## config.mk

```make
export PLATFORM = ihp-sg13g2
export DESIGN_NAME = mem_port_arbiter
export DESIGN_NICKNAME = d
export VERILOG_FILES = /design/src/rtl/mem_port_arbiter.sv
export SDC_FILE = /design/constraint.sdc
export NUM_CORES = 1
export LEC_CHECK = 0
export BUFFER_PORTS_ARGS = -buffer_cell sg13g2_buf_2
export CAP_MARGIN = 20
export CORE_MARGIN = 22
export CORE_UTILIZATION = 25
export DETAILED_ROUTE_END_ITERATION = 7
export GPL_TIMING_DRIVEN = 0
export HOLD_SLACK_MARGIN = 0.02
export SLEW_MARGIN = 25
export SYNTH_ARGS = -nofsm -noshare
export SYNTH_HDL_FRONTEND = slang
export SYNTH_SLANG_ARGS = --single-unit
export TNS_END_PERCENT = 1
```

## constraint.sdc

```tcl
create_clock -name clk -period 1.4 [get_ports clk]
set_clock_uncertainty 0.05 [all_clocks]
set_input_delay 0.07 -clock clk [delete_from_list [all_inputs] [get_ports clk]]
set_output_delay 0.07 -clock clk [all_outputs]
set_load 0.01 [all_outputs]
```

## src/rtl/mem_port_arbiter.sv

```systemverilog
// Two-port arbiter sharing the core's unified memory between the core (C) and a
// program loader/DMA (L): round-robin fairness with a bounded loader burst lock.
module mem_port_arbiter #(
    parameter int AW        = 32,
    parameter int DW        = 32,
    parameter int MAX_BURST = 8
) (
    input  logic          clk,
    input  logic          reset,
    input  logic          c_req,
    input  logic          c_we,
    input  logic [AW-1:0] c_addr,
    input  logic [DW-1:0] c_wdata,
    output logic          c_gnt,
    output logic          c_stall,
    output logic [DW-1:0] c_rdata,
    output logic          c_rvalid,
    input  logic          l_req,
    input  logic          l_we,
    input  logic [AW-1:0] l_addr,
    input  logic [DW-1:0] l_wdata,
    input  logic          l_lock,
    output logic          l_gnt,
    output logic [DW-1:0] l_rdata,
    output logic          l_rvalid,
    output logic [AW-1:0] mem_address,
    output logic [DW-1:0] mem_data_in,
    output logic          mem_we,
    input  logic [DW-1:0] mem_data_out
);

    localparam int CW = $clog2(MAX_BURST + 1);
    localparam logic [CW-1:0] MAX_CNT = CW'(MAX_BURST);

    typedef enum logic [1:0] {
        IDLE,
        RR,
        LOCK
    } state_t;

    state_t        state;
    state_t        state_next;
    logic          last_owner;
    logic          last_owner_next;
    logic [CW-1:0] burst_cnt;
    logic [CW-1:0] burst_next;
    logic [CW-1:0] burst_inc;

    assign burst_inc = burst_cnt + 1'b1;

    // last_owner = 1 means the loader had the previous beat, so the core wins a tie.
    // Reaching MAX_BURST drops back to RR with last_owner=L, which hands the core
    // the next tie and bounds its wait.
    always_comb begin
        c_gnt           = 1'b0;
        l_gnt           = 1'b0;
        state_next      = state;
        last_owner_next = last_owner;
        burst_next      = burst_cnt;
        if (reset) begin
            if (state == LOCK && l_req) begin
                l_gnt = 1'b1;
            end else if (c_req && l_req) begin
                c_gnt = last_owner;
                l_gnt = ~last_owner;
            end else begin
                c_gnt = c_req;
                l_gnt = l_req;
            end

            if (c_gnt) begin
                last_owner_next = 1'b0;
                burst_next      = '0;
                state_next      = RR;
            end else if (l_gnt) begin
                last_owner_next = 1'b1;
                if (l_lock && (burst_inc < MAX_CNT)) begin
                    burst_next = burst_inc;
                    state_next = LOCK;
                end else begin
                    burst_next = '0;
                    state_next = RR;
                end
            end else begin
                burst_next = '0;
                state_next = (state == LOCK) ? RR : IDLE;
            end
        end
    end

    always_comb begin
        mem_address = '0;
        mem_data_in = '0;
        mem_we      = 1'b0;
        if (c_gnt) begin
            mem_address = c_addr;
            mem_data_in = c_wdata;
            mem_we      = c_we;
        end else if (l_gnt) begin
            mem_address = l_addr;
            mem_data_in = l_wdata;
            mem_we      = l_we;
        end
    end

    assign c_stall = reset & c_req & ~c_gnt;

    // Read data is captured on the grant edge and presented with a one-cycle
    // rvalid pulse; rdata holds its last value otherwise.
    always_ff @(posedge clk or negedge reset) begin
        if (!reset) begin
            state      <= IDLE;
            last_owner <= 1'b1;
            burst_cnt  <= '0;
            c_rvalid   <= 1'b0;
            l_rvalid   <= 1'b0;
            c_rdata    <= '0;
            l_rdata    <= '0;
        end else begin
            state      <= state_next;
            last_owner <= last_owner_next;
            burst_cnt  <= burst_next;
            c_rvalid   <= c_gnt & ~c_we;
            l_rvalid   <= l_gnt & ~l_we;
            if (c_gnt && !c_we) begin
                c_rdata <= mem_data_out;
            end
            if (l_gnt && !l_we) begin
                l_rdata <= mem_data_out;
            end
        end
    end

endmodule

```

# Yosys cells after proc, flatten, opt, wreduce, memory -nomap -nowiden
# Index checks and enable logic that the tools add are counted.
op_classes:
  add_sub_neg: 1
  order_cmp: 1
  n_eq_ne: 1
  muxes: 23
  n_bitwise: 8
  reduce_logical: 9
op_table:
  columns: ["operator", "n"]
  rows:
  - ["$mux W32", 4]
  - ["$mux W1", 13]
  - ["$mux W4", 3]
  - ["$mux W2", 3]
  - ["$logic_and A1 B1 Y1", 5]
  - ["$add A4 B1 Y4 const B", 1]
  - ["$and A1 B1 Y1", 4]
  - ["$lt A4 B4 Y1 const B", 1]
  - ["$not A1 Y1", 4]
  - ["$eq A2 B2 Y1 const B", 1]
  - ["$logic_not A1 Y1", 2]
  - ["$reduce_and A2 Y1", 1]
  - ["$reduce_bool A2 Y1", 1]
word_totals:
  regBits: 73
  inputBits: 167
  out_inout_bits: 134
  word_cells: 50

# Longest topological paths before layout
# Gate-level depths: netlist (run 1).
depth:
  ltp_word: 7
  mapped_depth: 7
  mapped_depth_nobuf: 4

# Worst setup path before layout (run 1)
# No wires, ideal clock.
synth_timing:
  kind: "register to register"
  from: "reg state[1]"
  to: "reg l_rdata[0]"
  setup_time_ps: 122
  t_arrival_ps: 944
  t_required_ps: 1228
  setup_slack_ps: 284
  path_stages_with_launch: 6
  n_path_buf: 1
  synth_period_minus_slack_ps: 1116
  path_cell_list: "dfrbpq_1 -> nor2b_2 -> nor2_1 -> nor3_2 -> buf_8 -> mux2_1"
synth_via:
  elab_chain_cells: 6
synth_lines:
  columns: ["element", "line", "source"]
  rows:
  - ["start, declared", "41", "state_t state;"]
  - ["start signal, assigned", "120", "state <= state_next;"]
  - ["$eq A2 B2 Y1", "61", "if (state == LOCK && l_req) begin"]
  - ["$logic_and A1 B1 Y1", "61", null]
  - ["$mux W1", "61", null]
  - ["$mux W1 (2 in a row)", "60", "if (reset) begin"]
  - ["$logic_and A1 B1 Y1", "128", "if (l_gnt && !l_we) begin"]
  - ["end signal, assigned", "129", "l_rdata <= mem_data_out;"]
  - ["end, declared", "24", "output logic [DW-1:0] l_rdata,"]
# Every way passes these cells. The select of a mux whose other input is x is not followed.
# A chain may end at the register's enable or synchronous reset.

# Worst setup path after layout (run 1)
layout_timing:
  from: "reg state[0]"
  to: "out mem_data_in[22]"
layout_via:
  elab_chain_cells: 7
  word_cells_on_any_way: 10
  classes_between: "eq/ne: 1; mux: 8; reduce/logical: 1"
layout_lines:
  columns: ["element", "line", "source"]
  rows:
  - ["$eq A2 B2 Y1 *", "61", null]
  - ["$logic_and A1 B1 Y1 *", "61", null]
  - ["$mux W1", "61", null]
  - ["$mux W1 (2 in a row)", "60", null]
  - ["$mux W32", "99", "end else if (l_gnt) begin"]
  - ["$mux W32 *", "95", "if (c_gnt) begin"]
  - ["end, declared", "27", "output logic [DW-1:0] mem_data_in,"]
# Every way passes the cells marked *; elsewhere a longest branch is shown, timed or not. The select of a mux whose other input is x is not followed.

==> results of run 1 <==
[registers in the layout, summed over array words and instances, names as in the netlist]
signal	count
c_rdata	32
l_rdata	32
burst_cnt	3
state	2
c_rvalid	1
l_rvalid	1
last_owner	1
[routing by layer]
layer	routed length, µm	vias up
Metal1	-	2146
Metal2	11100	1792
Metal3	13700	64
Metal4	440	0
Metal5	0	-
[final cells by class]
cell class / instances / area [µm²]
plain buffers: 23 / 383
repair buffers: 387 / 4010
clock inverters: 8 / 43.5
flip-flops and latches: 72 / 3530
inverters: 70 / 381
fillers: 1566 / 14900
clock buffers: 17 / 749
multi-input cells: 231 / 2570
[power by group]
| group | internal [mW] | switching [mW] | total [mW] |
|---|---|---|---|
| clock network | 1.72 | 0.732 | 2.46 |
| registers | 3.37 | 0.157 | 3.53 |
| logic | 0.866 | 0.657 | 1.52 |
| total | 5.96 | 1.55 | 7.51 |
[how the worst max path moves through the flow]
stage | slack [ps] | to | cells after the start | from
after floorplan | 280 | l_rdata[0] | 5 | state[1]
after global placement | -810 | l_rdata[16] | 5 | reset
after detailed placement | -710 | l_rdata[19] | 9 | reset
after CTS | -60 | mem_data_in[22] | 9 | state[0]
after global routing | -100 | mem_data_in[22] | 9 | last_owner
final | -40 | mem_data_in[22] | 9 | state[0]
[worst reg2reg max path, stage by stage, from the launching register on]
cell             delay [ps]
sg13g2_dfrbpq_2         210
sg13g2_nor2b_2          140
sg13g2_nor2_1            60
sg13g2_nor3_2           110
sg13g2_buf_8            120
sg13g2_buf_8             70
sg13g2_buf_1            210
sg13g2_mux2_1           220
[kinds of logic after synthesis]
| logic type | synth area share [%] |
|---|---|
| AND/OR/NAND/NOR | 10.2 |
| buffers and inverters | 9.27 |
| multiplexers | 17.3 |
| AO/OA/AOI/OAI | 10.7 |
| flip-flops | 52.5 |
[cells in the final DEF, fill, tap and decap left out]
cell                    n
sg13g2_nand2_2          2
sg13g2_nand3_1          1
sg13g2_buf_2          313
sg13g2_nand2_1         70
sg13g2_a21oi_1          4
sg13g2_nor3_1           3
sg13g2_nor2b_1          1
sg13g2_inv_1           78
sg13g2_nand3b_1         1
sg13g2_mux2_1          64
sg13g2_nor3_2           1
sg13g2_and2_1           3
sg13g2_a21o_1           3
sg13g2_nand2b_1         3
sg13g2_buf_16          22
sg13g2_dlygate4sd3_1   35
sg13g2_dfrbpq_1        69
sg13g2_o21ai_1         71
sg13g2_dfrbpq_2         3
sg13g2_nor2b_2          1
sg13g2_buf_1           33
sg13g2_buf_8           16
sg13g2_nor2_1           3
sg13g2_buf_4            8
[stage by stage]
| step | util, % | setup TNS [ps] | hold WS, ps |
|---|---|---|---|
| after floorplan | - | 0 | 117 |
| after global placement | 35.5 | -91280 | 216 |
| after detailed placement | 36.4 | -64950 | 218 |
| after CTS | 42.3 | -667 | 54.2 |
| after global routing | 43.9 | -2770 | 73.2 |
| final | 43.9 | -45.5 | 50.3 |
[repair_timing]
action	CTS	global route
setup buffers	2	17
endpoints found under the setup margin	125	96
endpoints found under the hold margin	67	0
pin swaps	1	6
gates resized for setup	45	36
hold buffers	35	0
==> flow_results.org, run 1 <==
** Detailed routing
- Post-route antenna net violation count :: 0
- The first routing iteration left 199 violations.
- Per-cell via count in the routed design :: 4.95
- Total wire length after detailed routing :: 25200 µm
- First-pass iteration count of the detailed router :: 4
- The routed layout has 4002 vias.
- Dividing the detail-routed wire length by the instance count gives 31.2 µm.
- In the routed design, unresolved DRC markers number 0.

** Cells and area
- Post-route insts no fill :: 808
- 0 antenna diodes ended up in the layout.
- Fraction of final layout cells with drive strength greater than 1 :: 45.3%
- Area delta synth->final :: 73.8%
- Total number of nets in the final design :: 969
- After routing the design area is 0.0117 mm².

** CTS
- In this run the number of H-tree levels came out at 4.
- Later-pin clock latency in the skew report :: 300 ps
- CTS tree :: done
- CTS saw 72 sinks.
- Counting along the longest clock path gives a buffer depth of 2.
- TritonCTS buffer count :: 17
- The root buffer cell chosen for the clock tree is sg13g2_buf_8.
- After clock tree synthesis, the clock-pin slew on the worst setup and hold paths is 30 ps.

** Worst setup path
- Buffers & Inverters on Critical Path :: 6
- By instance count, the cell type seen most on the critical path is sg13g2_buf_16.
- The setup check on the worst reg-to-reg path leaves a slack of 80 ps.
- Crit path capture type :: primary output
- Type of the worst setup path :: register to primary output
- The largest single stage delay on the critical path is 200 ps.
- R2r startpoint :: state[1]
- STA classifies the critical path startpoint as a register.
- Of all nets on the critical path, the largest fanout is 8.
- The slowest stage of the critical path is the sg13g2_dfrbpq_2 cell.
- Critical Path RT :: 1280 ps
- Broken down by cell family, the worst path's largest delay share belongs to buffers and inverters.
- Cell depth of the worst flop-to-flop path :: 7
- Worst reg2reg endpoint :: l_rdata[2]
- Endpoint arrival time on the critical path :: 1320 ps
- Cell Chain, Critical Path :: nand3b_1 > nand3_1 > buf_2 > buf_8 > buf_16 > buf_16 > buf_16 > o21ai_1 > buf_2

** Placed design
- The count of buffers added on input and output ports is 300.
- Pre-CTS setup slack :: -713 ps
- Placed wire-length estimate :: 20400 µm
- Routability-driven placement finished with a final weighted congestion of 0.647.
- Placed cell area :: 0.00968 mm²
- The number of placed instances, taps included, is 730.

** Global route
- Antenna violations before repair :: 0
- Metal2 track demand over resource :: 15.6%
- Wire length of the first global-routing pass :: 34400 µm
- Entering global routing, the biggest net connects 17 pins.
- Global routing used 7.51% of the available tracks.
- Routing usage on Metal3 :: 14.4%
- In the global route stage, Metal4 resource usage came out at 0.0937%.
- After global routing, the most crowded layer is Metal2.
- The total overflow left after global routing is 0.
- Vias in the first global route :: 4345

** STA
- In the post-route analysis, the smallest setup slack over all paths is -40.0 ps.
- The worst pin sits at a relative slew slack of 90.4%.
- Tmin final :: 1440 ps
- At the pin with the least slew margin, the transition time is 240 ps.
- Number of max-fanout violations in the final report :: 1
- Setup repair after global routing missed its margin :: true
- Max Freq :: 694 MHz
- Ratio of final minimum period to clock period :: 103%
- Number of hold-slack violations in the final timing report :: 0
- The number of slew-limit violations in the final report was 0.
- Final setup violation count :: 4

** Flow run
- Max-capacitance violation count :: 0

** Logic synthesis
- Commonest cells in the synthesized netlist :: sg13g2_dfrbpq_1, sg13g2_nand2_1, sg13g2_o21ai_1
- For this run, the register share of the synthesized area comes to 52.5%.
- Synth Area per Inst :: 17.0 µm²
- sg13g2_dfrbpq_1 takes more of the synthesized area than any other cell.
- Post-synthesis instance area :: 0.00672 mm²
- Counting flops and latches in the post-synthesis netlist gives 72.
- Gate Count Post-Synth :: 396
- Largest cells by area after synthesis :: sg13g2_dfrbpq_1, sg13g2_mux2_1, sg13g2_o21ai_1, sg13g2_nand2_1, sg13g2_inv_1
- The most used flip-flop cell after synthesis is sg13g2_dfrbpq_1.
- Net count after synthesis :: 563
- Synthesis instantiated 20 different standard cells from the library.
- The share of synthesized area in the top cell type comes to 52.5%.
- For this run, the number of Yosys warnings is 1.

** Floorplanning
- Measured along the y axis, the die boundary spans 208 µm.
- Cell row count :: 43
- Once the floorplan was initialized, standard cells occupied 25.2% of the core.
- Pin placement for this block handled 301 I/O pins.
- Core area :: 0.0266 mm²
- The die covers 0.0432 mm².
- N_taps :: 0
- The die is 208 µm wide.

** Pwr
- For this design the static power due to leakage is 1050 nW.
- Post-route total power :: 7.51 mW
- PwrDens :: 643 mW/mm²
- Across the VDD grid, the largest voltage drop is 4.57 mV.

** Outcome
- The flow ran to the end, but the final reports show violations.
- The final reports fail on max-fanout violations, negative setup slack.

** Min path
- Min-Delay Path Class :: input port to async pin
Note: power is estimated with default switching activity, not from simulation.
==> run 2: changes to the inputs <==
--- a/config.mk
+++ b/config.mk
@@ -7,11 +7,14 @@
 export LEC_CHECK = 0
 export BUFFER_PORTS_ARGS = -buffer_cell sg13g2_buf_2
 export CAP_MARGIN = 20
+export CELL_PAD_IN_SITES_DETAIL_PLACEMENT = 1
+export CELL_PAD_IN_SITES_GLOBAL_PLACEMENT = 1
 export CORE_MARGIN = 22
 export CORE_UTILIZATION = 25
 export DETAILED_ROUTE_END_ITERATION = 7
 export GPL_TIMING_DRIVEN = 0
 export HOLD_SLACK_MARGIN = 0.02
+export PLACE_DENSITY_LB_ADDON = 0.1
 export SLEW_MARGIN = 25
 export SYNTH_ARGS = -nofsm -noshare
 export SYNTH_HDL_FRONTEND = slang
==> flow_results.org, run 2 (synthesized netlist as in run 1, its figures left out) <==
** Global route
- Grt total ovfl :: 0 (unchanged)
- The via count of the first global-routing pass came to 4463 (+2.7%).
- Wire length of the first global-routing pass :: 36100 µm (+5.2%)
- All-Layer GR Usage :: 7.86% (+0.35 points)
- Maximum number of pins on one net before global-route repair :: 17 (unchanged)
- The number of antenna violations at the first check in global routing came to 0 (unchanged).

** Cells and area
- Area delta synth->final :: 71.1%
- The antenna diode instance count is 0 (unchanged).
- The library cell used most frequently in the layout, excluding fill and tap cells, is sg13g2_buf_2.
- In the layout the commonest cells are sg13g2_buf_2, sg13g2_inv_1, sg13g2_nand2_1, sg13g2_o21ai_1, sg13g2_dfrbpq_1.
- Registers with the most flip-flops :: c_rdata: 32 flops, l_rdata: 32 flops, burst_cnt: 3 flops
- The number of nets at the end of the flow is 957 (-1.2%).
- The fraction of layout instances using a drive strength above 1 was 44.8% (-0.45 points).
- The utilization of the core after routing was 43.2% (-0.68 points).

** Flow run
- Max-capacitance violation count :: 0 (unchanged)

** CTS
- TritonCTS buffer count :: 17 (unchanged)
- Number of H-tree levels :: 4 (unchanged)
- Later-pin clock latency in the skew report :: 290 ps (about the same)
- TritonCTS built the clock tree.
- Clock tree sinks :: 72 (unchanged)
- Library cell used as clock root buffer :: sg13g2_buf_8
- Clock transition at path regs :: 30 ps (about the same)
- Clock buffer depth :: 2 (unchanged)

** Floorplanning
- The die width was 208 µm (unchanged).
- Core area :: 0.0266 mm² (unchanged)
- Cell row count :: 43 (unchanged)
- The initial cell density of the core came to 25.2% (unchanged).
- The die span in y is 208 µm (unchanged).
- Die area :: 0.0432 mm² (unchanged)
- The inserted tap cell count is 0 (unchanged).
- The number of primary I/O pins was 301 (unchanged).

** Worst setup path
- The worst setup path is captured at a primary output.
- The worst register-to-register path ends at l_rdata[14].
- The maximum net fanout on the critical path came to 8 (unchanged).
- Cell depth of the worst flop-to-flop path :: 7 (unchanged)
- The minimum setup slack among reg-to-reg paths is 80 ps (about the same).
- By startpoint and endpoint, the worst setup path is classified as register to primary output.
- The data required time at the worst endpoint was 1280 ps (about the same).
- Endpoint arrival time on the critical path :: 1290 ps (-30 ps)
- Peak per-stage delay on the critical path :: 190 ps (about the same)
- The largest individual stage delay along the critical path comes from the cell sg13g2_dfrbpq_2.
- R2r startpoint :: state[1]
- The worst setup path is launched from a register.
- Cell Chain, Critical Path :: nand3b_1 > nand3_1 > buf_2 > buf_8 > buf_16 > buf_8 > buf_16 > o21ai_1 > buf_2

** Detailed routing
- The wire length per cell after detailed routing was 32.4 µm (+3.8%).
- Number of violations reported at the end of detailed-routing iteration 0 :: 124 (-38%)
- Vias after detailed routing :: 3955 (-1.2%)
- The detailed-route vias per instance was 4.97 (+0.32%).
- The detailed-routing wirelength on Metal2 is 12600 µm (+14%).
- Post-route antenna net violation count :: 0 (unchanged)
- The length of routed Metal4 wiring came to 132 µm (-70%).
- The post-detailed-route DRC marker count came to 0 (unchanged).
- Routed length on Metal3 :: 13000 µm (-4.7%)
- Total wire length after detailed routing :: 25800 µm (+2.3%)
- The count of TritonRoute iterations in the first routing pass came to 4 (unchanged).
- Top routing layer used :: Metal4

** STA
- Max Freq :: 707 MHz (+1.8%)
- Tmin final :: 1410 ps (-26.0 ps)
- The number of failing setup endpoints in the final timing report is 2 (-2).
- The hold slack came to 84.3 ps (+34.0 ps).
- Number of slew-limit violations in the final report :: 0 (unchanged)
- Final sum of negative setup slack :: -23.1 ps (+22.4 ps)
- Setup repair after global routing missed its margin :: true
- Number of hold-slack violations in the final timing report :: 0 (unchanged)
- Rel. slew slack :: 89.7% (-0.78 points)
- Worst Setup Slack, final :: -14.0 ps (+26.0 ps)
- The slew of the pin with the lowest slew margin is 259 ps (+19.5 ps).
- The post-route fraction of the period consumed by the critical path was 101% (-1.9 points).
- The max-fanout violation count came to 1 (unchanged).

** Pwr
- Worst ir drop on vdd :: 5.78 mV (+26%)
- Net switching fraction of the power :: 20.3% (-0.23 points)
- NetSw :: 1.52 mW (-1.8%)
- The design internal power came to 5.94 mW (-0.44%).
- The leakage power was 973 nW (-7.3%).
- The share of power burned in registers is 47.3% (+0.3 points).
- Clock Power Share :: 32.7% (about the same)
- The power density of the placed cells was 649 mW/mm² (+0.84%).
- Combinational share of power :: 20.0% (-0.3 points)

** Outcome
- The flow ran to the end, but the final reports show violations.
- Violated checks :: max-fanout violations, negative setup slack

** Placed design
- Placed wire-length estimate :: 21700 µm (+6.3%)
- Number of I/O port buffers :: 300 (unchanged)
- The placer's final routability congestion estimate was 0.652 (+0.70%).

** Min path
- WHS Path Cells :: 5
- End point of the worst hold path :: state[0]
- The path class of the tightest hold or removal check is input port to register.
- The startpoint identified for the worst hold timing path is l_req.
run 2: cell count changes in the layout (fill, tap and decap cells not counted), sizes merged:
cell	before	now
buf	392	380
run 2: how the worst max path moves through the flow:
| stage | cells past startpoint | slack, ps | startpoint | end |
|---|---|---|---|---|
| 2_1_floorplan | 5 | 280 | state[1] | l_rdata[0] |
| 3_3_place_gp | 8 | -690 | reset | mem_data_in[11] |
| 3_5_place_dp | 7 | -240 | reset | l_rdata[21] |
| 4_1_cts | 9 | -80 | state[0] | mem_address[19] |
| 5_1_grt | 9 | -100 | state[0] | mem_address[6] |
| 6_report | 9 | -10 | state[0] | mem_address[28] |
run 2: what timing repair did:
| action | in CTS | in global routing |
|---|---|---|
| pin swaps | 2 | 5 |
| cloned | 0 | 0 |
| resized for setup | 45 | 15 |
| setup buffers | 2 | 4 |
| setup endpoints to repair | 113 | 98 |
| hold buffers | 35 | 0 |
| hold endpoints to repair | 68 | 0 |
run 2: cell type report:
type                            count  area, µm²
Sequential cell                    72       3530
Multi-Input combinational cell    231       2570
Inverter                           70        381
Clock inverter                      8       43.5
Timing Repair Buffer              375       3840
Buffer                             23        381
Clock buffer                       17        749
Fill cell                        1882      15100
run 2: power by group through the flow:
stage / sequential, mW / combinational, mW / clock (mW)
global route: 3.57 / 1.62 / 2.56
finish: 3.53 / 1.49 / 2.44
CTS: 3.53 / 1.47 / 2.48
floorplan: 3.61 / 0.451 / 0
global placement: 3.54 / 1.33 / 0
detailed placement: 3.55 / 1.36 / 0
run 2: per-layer routing:
metal,track usage [%],up-vias
Metal2,17.9,1810
Metal5,0,-
Metal3,13.9,18
Metal1,-,2127
Metal4,0,0
run 2: worst max-delay path, delay by kind of cell (launching register included):
family                 cells  cell delay, ps
AND/OR/NAND/NOR            2             160
flip-flops                 1             190
buffers and inverters      6             530
AO/OA/AOI/OAI              1             110
run 2: through the flow:
stage                     cell area (µm²)  worst slack, ps  total power, mW  cells
after floorplan                      6720              284             4.06    396
after CTS                           11300            -77.5             7.48    792
after global routing                11500             -104             7.75    796
after detailed placement             9680             -236             4.91    730
final                               11500            -14.0             7.46    796
after global placement               9440             -695             4.86    696
==> run 3: changes to the inputs <==
--- a/config.mk
+++ b/config.mk
@@ -5,6 +5,7 @@
 export SDC_FILE = /design/constraint.sdc
 export NUM_CORES = 1
 export LEC_CHECK = 0
+export ABC_AREA = 1
 export BUFFER_PORTS_ARGS = -buffer_cell sg13g2_buf_2
 export CAP_MARGIN = 20
 export CELL_PAD_IN_SITES_DETAIL_PLACEMENT = 1
==> constraint.sdc (replaced) <==
create_clock -name clk -period 1.8 [get_ports clk]
set_clock_uncertainty 0.05 [all_clocks]
set_input_delay 0.09 -clock clk [delete_from_list [all_inputs] [get_ports clk]]
set_output_delay 0.09 -clock clk [all_outputs]
set_load 0.01 [all_outputs]
==> flow_results.org, run 3 <==
** Outcome
- The run finished, with violations left.
- The checks that failed: max-fanout violations.

** Detailed routing
- Per-cell via count in the routed design :: 5.13 (+3.2%)
- Detailed-route DRC error count :: 0 (unchanged)
- Length of routed wiring on Metal2 :: 14400 µm (+14%)
- The length of routed Metal4 wiring was 130 µm (-1.5%).
- Total wire length after detailed routing :: 30800 µm (+20%)
- The count of TritonRoute iterations in the first routing pass is 4 (unchanged).
- Number of violations reported at the end of detailed-routing iteration 0 :: 149 (+20%)
- Detail-routed net length per standard cell :: 32.3 µm (-0.14%)
- Vias after detailed routing :: 4894 (+24%)
- The wire length on Metal3 came to 16300 µm (+26%).
- The residual antenna-violating net count after detailed routing was 0 (unchanged).

** CTS
- TritonCTS built the clock tree.
- The maximum clock insertion buffer count was 2 (unchanged).
- The clock latency reported for the late side of the worst-skew pair was 290 ps (about the same).
- The clock transition at the register clock pins on the worst setup and hold paths after CTS is 30 ps (about the same).
- Number of H-tree levels :: 4 (unchanged)
- The TritonCTS sink count is 72 (unchanged).
- TritonCTS buffer count :: 17 (unchanged)
- Library cell used as clock root buffer :: sg13g2_buf_8

** Min path
- The cell depth of the worst min-delay path came to 5 (unchanged).
- In this run the most critical hold path is launched from l_req.
- The path with the worst hold slack has its endpoint at state[1].
- Min-Delay Path Class :: input port to register

** Worst setup path
- The number of gates on the worst path with buffers counted was 12 (+3).
- Peak per-stage delay on the critical path :: 190 ps (about the same)
- Critical Path RT :: 1660 ps (+380 ps)
- Critical Path Fanout Max :: 8 (unchanged)
- The minimum setup slack among reg-to-reg paths came to 390 ps (+310 ps).
- By startpoint and endpoint, the worst setup path is classified as register to primary output.
- Crit-path most repeated cell :: sg13g2_buf_4
- In this run the critical register-to-register path is launched from state[0].
- The worst setup path is launched from a register.
- The worst setup path is captured at a primary output.
- The worst reg2reg path depth was 13 (+6).
- The count of buffer and inverter cells on the critical path was 7 (+1).
- Among cell families on the critical path, the largest total delay comes from buffers and inverters.
- Cell Chain, Critical Path :: nor2_2 > nand2_2 > nand2_1 > buf_4 > buf_8 > nand2_2 > buf_4 > buf_4 > buf_4 > buf_2 > o21ai_1 > buf_2
- The worst register-to-register path ends at burst_cnt[1].
- The arrival time reported for the critical path endpoint is 1550 ps (+260 ps).
- Slowest cell on the critical path :: sg13g2_dfrbpq_1

** STA
- The max-fanout violation count is 1 (unchanged).
- Ratio of final minimum period to clock period :: 93.9%
- Slew at the pin with the worst max-slew slack :: 243 ps (-15.7 ps)
- Max Freq :: 592 MHz
- Number of hold-slack violations in the final timing report :: 0 (unchanged)
- The number of slew-limit violations in the final report was 0 (unchanged).
- Counting I/O delays and the setup requirement, the final critical path takes 1690 ps.
- The worst slew margin relative to its limit came to 90.3% (+0.63 points).
- Setup repair after global routing missed its margin :: true
- Final setup violation count :: 0 (-2)
- The post-route setup TNS came to 0 ps (+23.1 ps).

** Logic synthesis
- Gate Count Post-Synth :: 543 (+37%)
- The synthesized netlist net count is 710 (+26%).
- Library cell with the highest instance count after synthesis :: sg13g2_nand2_1
- Synth Area per Inst :: 13.5 µm² (-20%)
- Of all cell types, the one taking the most synthesized area is sg13g2_dfrbpq_1.
- Commonest cells in the synthesized netlist :: sg13g2_nand2_1, sg13g2_inv_1, sg13g2_dfrbpq_1
- The post-synthesis sequential element count is 72 (unchanged).
- Sequential element share of the synthesized area :: 48.1% (-4.4 points)
- By area the synthesized netlist is led by sg13g2_dfrbpq_1, sg13g2_nand2_1, sg13g2_o21ai_1, sg13g2_inv_1, sg13g2_nand4_1.
- The cell area after technology mapping is 0.00733 mm² (+9.2%).
- The area share of the largest cell type after synthesis was 48.1% (-4.4 points).
- Number of unique standard cell types used by synthesis :: 19 (-5.0%)
- Total number of yosys warnings :: 1 (unchanged)
- The most used flip-flop cell after synthesis is sg13g2_dfrbpq_1.

** Pwr
- PwrDens :: 473 mW/mm² (-27%)
- Worst ir drop on vdd :: 4.79 mV (-17%)
- The leakage power was 1060 nW (+9.4%).

** Cells and area
- Leading cell types in the layout, fill and taps excluded :: sg13g2_buf_2, sg13g2_nand2_1, sg13g2_inv_1, sg13g2_dfrbpq_1, sg13g2_o21ai_1
- Total number of nets in the final design :: 1115 (+17%)
- Registers with the most flip-flops :: c_rdata: 32 flops, l_rdata: 32 flops, burst_cnt: 3 flops
- Area delta synth->final :: 62.6%
- Leaving out fill and tap cells, the most frequent cell in the layout is sg13g2_buf_2.
- The fraction of layout instances using a drive strength above 1 came to 38.1% (-6.8 points).
- The utilization of the core after routing is 41.0% (-2.2 points).
- The antenna diode instance count is 0 (unchanged).

** Global route
- The largest net degree at the start of global routing was 17 (unchanged).
- Wire length of the first global-routing pass :: 43800 µm (+21%)
- The via count of the first global-routing pass was 5653 (+27%).
- The total congestion overflow is 0 (unchanged).
- Antenna violations before repair :: 0 (unchanged)
- All-Layer GR Usage :: 8.87% (+1.0 points)

** Floorplanning
- Cell row count :: 45 (+4.7%)
- Die area :: 0.0463 mm² (+7.2%)
- Die W :: 215 µm (+3.6%)
- The die span in y came to 215 µm (+3.6%).
- Initial cell density of the core :: 25.2% (about the same)
- Core area :: 0.0291 mm² (+9.3%)
- The number of primary I/O pins is 301 (unchanged).
- The inserted tap cell count was 0 (unchanged).

** Placed design
- The placer's final routability congestion estimate is 0.698 (+7.2%).
- Number of I/O port buffers :: 300 (unchanged)
- Placed wire-length estimate :: 26400 µm (+22%)

** Flow run
- The max-cap check violation count came to 0 (unchanged).
## run 3: layout make-up
type,instances,area [µm²]
Buffer,39,472
Clock buffer,17,749
Clock inverter,8,43.5
Fill cell,2201,17100
Inverter,77,423
Multi-Input combinational cell,355,2920
Sequential cell,72,3530
Timing Repair Buffer,386,3790
## run 3: layer usage
| layer | share of wire [%] | vias up | track usage [%] |
|---|---|---|---|
| Metal2 | 47 | 2269 | 18.7 |
| Metal1 | - | 2595 | - |
| Metal5 | 0 | - | 0 |
| Metal3 | 53 | 30 | 16.9 |
| Metal4 | 0.42 | 0 | 0 |
## run 3: cell families (layout without fill, tap and decap cells)
| family | count (synthesis) | count (layout) | share of synthesized area [%] |
|---|---|---|---|
| compound gates | 70 | 70 | 8.68 |
| xor+xnor | 1 | 1 | 0.198 |
| buf+inv | 116 | 527 | 12.1 |
| flops | 72 | 72 | 48.1 |
| simple gates | 284 | 284 | 31.0 |
## run 3: worst max path at each step
stage	slack [ps]	start	to
2_1_floorplan	830	state[0]	mem_address[22]
3_3_place_gp	-370	reset	mem_address[9]
3_5_place_dp	-350	reset	mem_address[26]
4_1_cts	3	state[0]	mem_we
5_1_grt	-10	reset	mem_address[28]
6_report	110	last_owner	mem_address[0]
## run 3: timing repair
action	in CTS	in global routing
setup buffers	0	2
setup endpoints to repair	83	55
hold endpoints to repair	65	0
pin swaps	0	2
hold buffers	33	0
resized for setup	18	14
## run 3: report_power, final
group          internal [mW]  switching (mW)
clock                   1.34           0.566
sequential              2.56           0.114
combinational          0.520           0.536
total                   4.42            1.22
## run 3: worst reg2reg max path, stage by stage, from the launching register on
cell,delay [ps]
sg13g2_dfrbpq_1,180
sg13g2_inv_2,30
sg13g2_nand2_2,60
sg13g2_nand2_2,50
sg13g2_nand2_1,50
sg13g2_buf_4,90
sg13g2_buf_8,90
sg13g2_nor2_2,80
sg13g2_buf_8,100
sg13g2_buf_8,90
sg13g2_buf_8,80
sg13g2_buf_1,170
sg13g2_nand3_1,120
sg13g2_nand2_1,50
## run 3: stage by stage
| step | hold slack (ps) | power [mW] | area (µm²) | setup WS [ps] | instances |
|---|---|---|---|---|---|
| 2_1_floorplan | 137 | 3.06 | 7330 | 825 | 543 |
| 3_3_place_gp | 220 | 3.64 | 10100 | -371 | 843 |
| 3_5_place_dp | 228 | 3.70 | 10400 | -347 | 894 |
| 4_1_cts | 21.9 | 5.68 | 11800 | 3.19 | 952 |
| 5_1_grt | 44.2 | 5.88 | 11900 | -11.1 | 954 |
| 6_report | 34.9 | 5.64 | 11900 | 111 | 954 |
